[src/rtl/instr_mem_loader.sv]
// Byte-stream loader for the instruction memory write port; holds the core in reset until loaded.
// Define LOADER_CKSUM_EN to require a trailing XOR checksum byte before completion.
module instr_mem_loader #(
    parameter int MEM_DEPTH = 1024,
    parameter int CNT_W     = 32
) (
    input  logic             clk,
    input  logic             rst,
    input  logic             start,
    input  logic             rx_valid,
    input  logic [7:0]       rx_data,
    output logic             rx_ready,
    output logic             WE,
    output logic [31:0]      A,
    output logic [31:0]      WD,
    output logic             busy,
    output logic             done,
    output logic             err,
    output logic             cpu_rst,
    output logic [CNT_W-1:0] words_loaded
);
    typedef enum logic [2:0] {
        S_IDLE,
        S_LEN,
        S_DATA,
        S_WRITE,
        S_DONE,
        S_ERR
`ifdef LOADER_CKSUM_EN
        , S_CSUM
`endif
    } state_t;

`ifdef LOADER_CKSUM_EN
    localparam state_t FIN_ST = S_CSUM;
`else
    localparam state_t FIN_ST = S_DONE;
`endif

    state_t           state_q, state_d;
    logic [1:0]       byte_idx_q;
    logic [31:0]      shift_q;
    logic [CNT_W-1:0] len_q;
    logic [CNT_W-1:0] words_q;
    logic [31:0]      a_q;
    logic [31:0]      wd_q;
`ifdef LOADER_CKSUM_EN
    logic [7:0]       cksum_q;
`endif

    logic             acc;
    logic             last_byte;
    logic             restart;
    logic [31:0]      shift_d;
    logic [CNT_W-1:0] len_d;
    logic [CNT_W-1:0] words_inc;

    // Bytes arrive little-endian, so each new byte enters at the top and slides down.
    assign acc       = rx_valid && rx_ready;
    assign last_byte = acc && (byte_idx_q == 2'd3);
    assign shift_d   = {rx_data, shift_q[31:8]};
    assign len_d     = CNT_W'(shift_d);
    assign words_inc = words_q + CNT_W'(1);
    assign restart   = start && (state_q inside {S_IDLE, S_DONE, S_ERR});

    assign A            = a_q;
    assign WD           = wd_q;
    assign words_loaded = words_q;

    always_ff @(posedge clk or negedge rst) begin
        if (!rst) state_q <= S_IDLE;
        else      state_q <= state_d;
    end

    always_comb begin
        state_d  = state_q;
        rx_ready = 1'b0;
        WE       = 1'b0;
        busy     = 1'b0;
        done     = 1'b0;
        err      = 1'b0;
        cpu_rst  = 1'b0;
        case (state_q)
            S_IDLE: if (start) state_d = S_LEN;
            S_LEN: begin
                rx_ready = 1'b1;
                busy     = 1'b1;
                if (rx_valid && byte_idx_q == 2'd3) begin
                    if (len_d == '0)                      state_d = FIN_ST;
                    else if (len_d > CNT_W'(MEM_DEPTH))   state_d = S_ERR;
                    else                                  state_d = S_DATA;
                end
            end
            S_DATA: begin
                rx_ready = 1'b1;
                busy     = 1'b1;
                if (rx_valid && byte_idx_q == 2'd3) state_d = S_WRITE;
            end
            S_WRITE: begin
                WE      = 1'b1;
                busy    = 1'b1;
                state_d = (words_inc == len_q) ? FIN_ST : S_DATA;
            end
`ifdef LOADER_CKSUM_EN
            S_CSUM: begin
                rx_ready = 1'b1;
                if (rx_valid) state_d = (rx_data == cksum_q) ? S_DONE : S_ERR;
            end
`endif
            S_DONE: begin
                done    = 1'b1;
                cpu_rst = 1'b1;
                if (start) state_d = S_LEN;
            end
            S_ERR: begin
                err = 1'b1;
                if (start) state_d = S_LEN;
            end
            default: state_d = S_IDLE;
        endcase
    end

    always_ff @(posedge clk or negedge rst) begin
        if (!rst) begin
            byte_idx_q <= '0;
            shift_q    <= '0;
            len_q      <= '0;
            words_q    <= '0;
            a_q        <= '0;
            wd_q       <= '0;
`ifdef LOADER_CKSUM_EN
            cksum_q    <= '0;
`endif
        end else if (restart) begin
            // A and WD keep the last written word across a restart.
            byte_idx_q <= '0;
            shift_q    <= '0;
            len_q      <= '0;
            words_q    <= '0;
`ifdef LOADER_CKSUM_EN
            cksum_q    <= '0;
`endif
        end else begin
            if (acc && (state_q inside {S_LEN, S_DATA})) begin
                shift_q    <= shift_d;
                byte_idx_q <= byte_idx_q + 2'd1;
            end
            if (state_q == S_LEN && last_byte) len_q <= len_d;
            if (state_q == S_DATA && last_byte) begin
                a_q  <= 32'(words_q) << 2;
                wd_q <= shift_d;
            end
`ifdef LOADER_CKSUM_EN
            if (state_q == S_DATA && acc) cksum_q <= cksum_q ^ rx_data;
`endif
            if (state_q == S_WRITE) words_q <= words_inc;
        end
    end

endmodule

[config.mk]
export PLATFORM = ihp-sg13g2
export DESIGN_NAME = instr_mem_loader
export DESIGN_NICKNAME = d
export VERILOG_FILES = /design/src/rtl/instr_mem_loader.sv
export SDC_FILE = /design/constraint.sdc
export NUM_CORES = 1
export LEC_CHECK = 0
export ABC_CLOCK_PERIOD_IN_PS = 4380
export BUFFER_PORTS_ARGS = -buffer_cell sg13g2_buf_1
export CAP_MARGIN = 10
export CORE_ASPECT_RATIO = 1.75
export CORE_MARGIN = 22
export CORE_UTILIZATION = 45
export CTS_CLUSTER_SIZE = 6
export DETAILED_ROUTE_END_ITERATION = 8
export PLACE_DENSITY = 0.66
export REMOVE_ABC_BUFFERS = 1
export SLEW_MARGIN = 25
export SYNTH_ARGS = -nofsm -noshare
export SYNTH_HDL_FRONTEND = slang
export SYNTH_SLANG_ARGS = --single-unit
export TNS_END_PERCENT = 100
[constraint.sdc]
create_clock -name clk -period 4.38 [get_ports clk]
set_input_delay 0.876 -clock clk [delete_from_list [all_inputs] [get_ports clk]]
set_output_delay 0.876 -clock clk [all_outputs]
set_load 0.02 [all_outputs]
==> out/results.md <==
| Stage | Item | Value |
|:---|:---|:---|
| clock tree | Buffers from clock root to sink, at most | 3 |
| detailed routing | Per-cell via count in the routed design | 6.306 |
| critical path | Endpoint arrival time on the critical path | 1360 ps |
| clock tree | Resized cells post-CTS | 0 |
| detailed routing | DRT antenna net count | 0 |
| synthesis | Most used DFF post-synth | sg13g2_dfrbpq_1 |
| global route | Antenna violations before repair | 0 |
| clock tree | Clock tree from TritonCTS | done |
| clock tree | H-tree lvl count | 5 |
| clock tree | Clock tree root driver cell | sg13g2_buf_8 |
| detailed routing | Total vias in the final route | 6,274 |
| sta | Slew headroom | 0.8399 |
| placement | Routability-driven placement congestion ratio | 0.5124 |
| critical path | Kind of launch point of the worst setup path | flop |
| synthesis | Mean instance size in the synthesized netlist | 17.31 µm² |
| die | Number of ports placed on the die boundary | 114 |
| synthesis | Synth warn | 1 |
| sta | Pins Over Slew Limit | 0 |
| die | Initial standard-cell utilization of the core | 0.4523 |
| detailed routing | Routed wire length per instance | 28.68 µm |
| sta | Share of the clock period used by the worst path | 0.5116 |
| sta | Worst slack on hold paths | 276.5 ps |
| sta | Worst Setup Slack, final | 2139 ps |
| sta | Unrepaired setup endpoints after global routing | no |
| clock tree | Number of buffers inserted for hold repair after clock tree synthesis | 0 |
| critical path | Critical path fanouts, max | 6 |
| sta | Count of endpoints failing setup in the final report | 0 |
| power and ir drop | Leakage | 1031 nW |
| sta | Min cycle time layout | 2241 ps |
| run status | Violated checks | max-fanout violations |
| critical path | Required time reported for the critical path endpoint | 3500 ps |
| global route | GRT overflow | 0 |
| power and ir drop | Maximum ir drop on the vdd rail | 0.003930 V |
| critical path | Type of element capturing the critical path | primary output |
| synthesis | Number of cells produced by synthesis | 823 |
| clock tree | Clock sink total | 155 |
| synthesis | Post-synthesis cell area | 14,250 µm² |
| clock tree | Register clock-pin slew on the reported worst setup and hold paths | 30 ps |
| global route | Via count of the first global-routing pass | 6,345 |
| sta | Final-layout setup total negative slack | 0 ps |
| die | Floorplan die height | 279.4 µm |
| clock tree | Later-pin clock latency in the skew report | 370 ps |
| synthesis | Synth unique cells | 33 |
| sta | Worst clock skew | 10.72 ps |
| placement | Pre-CTS worst setup slack | 2035 ps |
| sta | Endpoints failing hold | 0 |
| synthesis | Number of synthesized register bits | 155 |
| die | Core Region | 31,500 µm² |
| final layout | Number of antenna diodes | 0 |
| detailed routing | Number of DRC violations after detailed routing | 0 |
| clock tree | CTS Buf Count | 49 |
| hold path | Worst hold stages | 2 |
| global route | First-pass GRT wire length | 44,400 µm |
| die | Standard-cell rows | 62 |
| placement | HPWL after DPL | 21,880 µm |
| critical path | Depth of the most critical reg-to-reg path | 8 |
| synthesis | Proportion of synthesized chip area in sequential cells | 0.5330 |
| die | Die boundary width | 178.5 µm |
| global route | GRT Total Usage | 0.07878 |
| sta | Number of max-fanout violations in the final report | 1 |
| detailed routing | First drt pass iteration count | 4 |
| detailed routing | Total wirelength of the detailed-routed design | 28,530 µm |
| power and ir drop | P per Cell Area | 328.4 nW/µm² |
| placement | Number of port buffers | 111 |
| sta | Slew at the pin with the worst max-slew slack | 401.5 ps |
| final layout | Signed area change from the synthesized netlist to the final layout | 15.79% |
| sta | Fmax | 446.2 MHz |
| detailed routing | DRC marker count from the first detailed-route iteration | 304 |
| run status | Result of the run | finished, violations left |
| final layout | Layout net count | 1,004 |
| hold path | Class of the worst hold path | reg2reg |
| global route | Maximum number of pins on one net before global-route repair | 17 |
| critical path | Crit Path Class | reg2out |
| final layout | Share of final-layout standard cells stronger than drive strength 1 | 0.05930 |
| die | Die footprint | 49,870 µm² |
| clock tree | Post-CTS Setup Bufs | 0 |
| die | N_taps | 0 |
| job | Maximum Capacitance Violations | 0 |
[synth_stat cells (4+ instances only)]
master	count	share of area
sg13g2_dfrbpq_1	155	0.53
sg13g2_nand2_1	152	0.077
sg13g2_a21oi_1	74	0.047
sg13g2_o21ai_1	67	0.043
sg13g2_mux2_1	59	0.075
sg13g2_buf_1	54	0.028
sg13g2_nor2_1	36	0.018
sg13g2_nand3_1	24	0.015
sg13g2_xnor2_1	23	0.023
sg13g2_inv_1	20	0.0076
sg13g2_xor2_1	17	0.017
sg13g2_nand4_1	16	0.012
sg13g2_buf_2	13	0.0083
sg13g2_nor3_1	13	0.0083
sg13g2_and2_1	12	0.0076
sg13g2_nor4_1	12	0.0092
sg13g2_nand2b_1	11	0.0070
sg13g2_nor2b_1	9	0.0057
sg13g2_a22oi_1	7	0.0053
sg13g2_and4_1	7	0.0071
sg13g2_buf_4	7	0.0071
sg13g2_or4_1	7	0.0071
sg13g2_a21o_1	5	0.0045
sg13g2_buf_8	4	0.0066
[layout make-up]
cell class / instances / area (µm²)
sequential: 155 / 7593
tie: 2 / 14.52
multi-input combinational: 569 / 5831
clock inverter: 5 / 27.22
fill: 1782 / 15000
inverter: 20 / 108.9
timing repair buffer: 195 / 1417
clock buffer: 49 / 1504
[kinds of logic (layout without fill, tap and decap cells)]
group	after synthesis	in the layout	share of synthesized area
and+or+nand+nor	315	315	0.1918
AOI/OAI and AO/OA	155	155	0.1016
DFF	155	155	0.5330
buffers and inverters	98	269	0.05718
muxes	59	59	0.07514
xor gates and xnor gates	40	40	0.04075
other	1	2	0.0005094
[final timing paths]
check	from	end	slack [ps]
max	state_q[0]	WE	2140
min	A[12]	A[12]	280
max reg2reg	words_loaded[6]	state_q[2]	2180
min reg2reg	A[12]	A[12]	280
max in group asynchronous	rst	WD[0]	2660
min in group asynchronous	rst	A[27]	840
[layout by cell type, fill, tap and decap left out, drive strengths merged]
cell type  Yosys  final
a21o           5      5
a21oi         74     74
a221oi         2      2
a22oi          7      7
and2          12     12
and3           4      4
and4           7      7
buf           78    244
dfrbpq       155    155
inv           20     25
mux2          59     59
nand2        152    152
nand2b        11     11
nand3         24     24
nand3b         3      3
nand4         16     16
nor2          38     38
nor2b          9      9
nor3          16     16
nor4          15     15
o21ai         67     67
or2            1      1
or4            7      7
tielo          1      2
xnor2         23     23
xor2          17     17
[layer usage]
layer   vias up  wire [µm]  global-route usage
Metal5        -         10                   0
Metal1     3258          -                   -
Metal2     2874      15400              0.2087
Metal4        3        994            0.002376
Metal3      139      12130              0.1149
[per-stage QoR]
| step | power, mW | std cells | instance area [µm²] | util |
|---|---|---|---|---|
| after floorplan | 3.430 | 746 | 13550 | - |
| after global placement | 3.854 | 941 | 14970 | 0.4751 |
| after detailed placement | 3.874 | 941 | 14970 | 0.4751 |
| after CTS | 5.459 | 995 | 16500 | 0.5237 |
| after global routing | 5.679 | 995 | 16500 | 0.5237 |
| final | 5.417 | 995 | 16500 | 0.5237 |
[critical path: stages, from the launching register on]
cell	delay, ps
sg13g2_dfrbpq_1	210
sg13g2_nor2b_1	180
sg13g2_nand2_1	230
sg13g2_inv_1	210
sg13g2_buf_1	170
[state kept, by name, indices dropped and copies added, names as in the netlist]
name and flops:
WD 32, len_q 32, words_loaded 32, A 30, shift_q 24, state_q 3, byte_idx_q 2
[power breakdown]
group / internal, mW / switching [mW] / total, mW
Combinational: 0.440 / 0.674 / 1.11
Clock: 1.09 / 0.487 / 1.57
Sequential: 2.51 / 0.216 / 2.73
Total: 4.04 / 1.38 / 5.42
(Power assumes the default switching activity.)
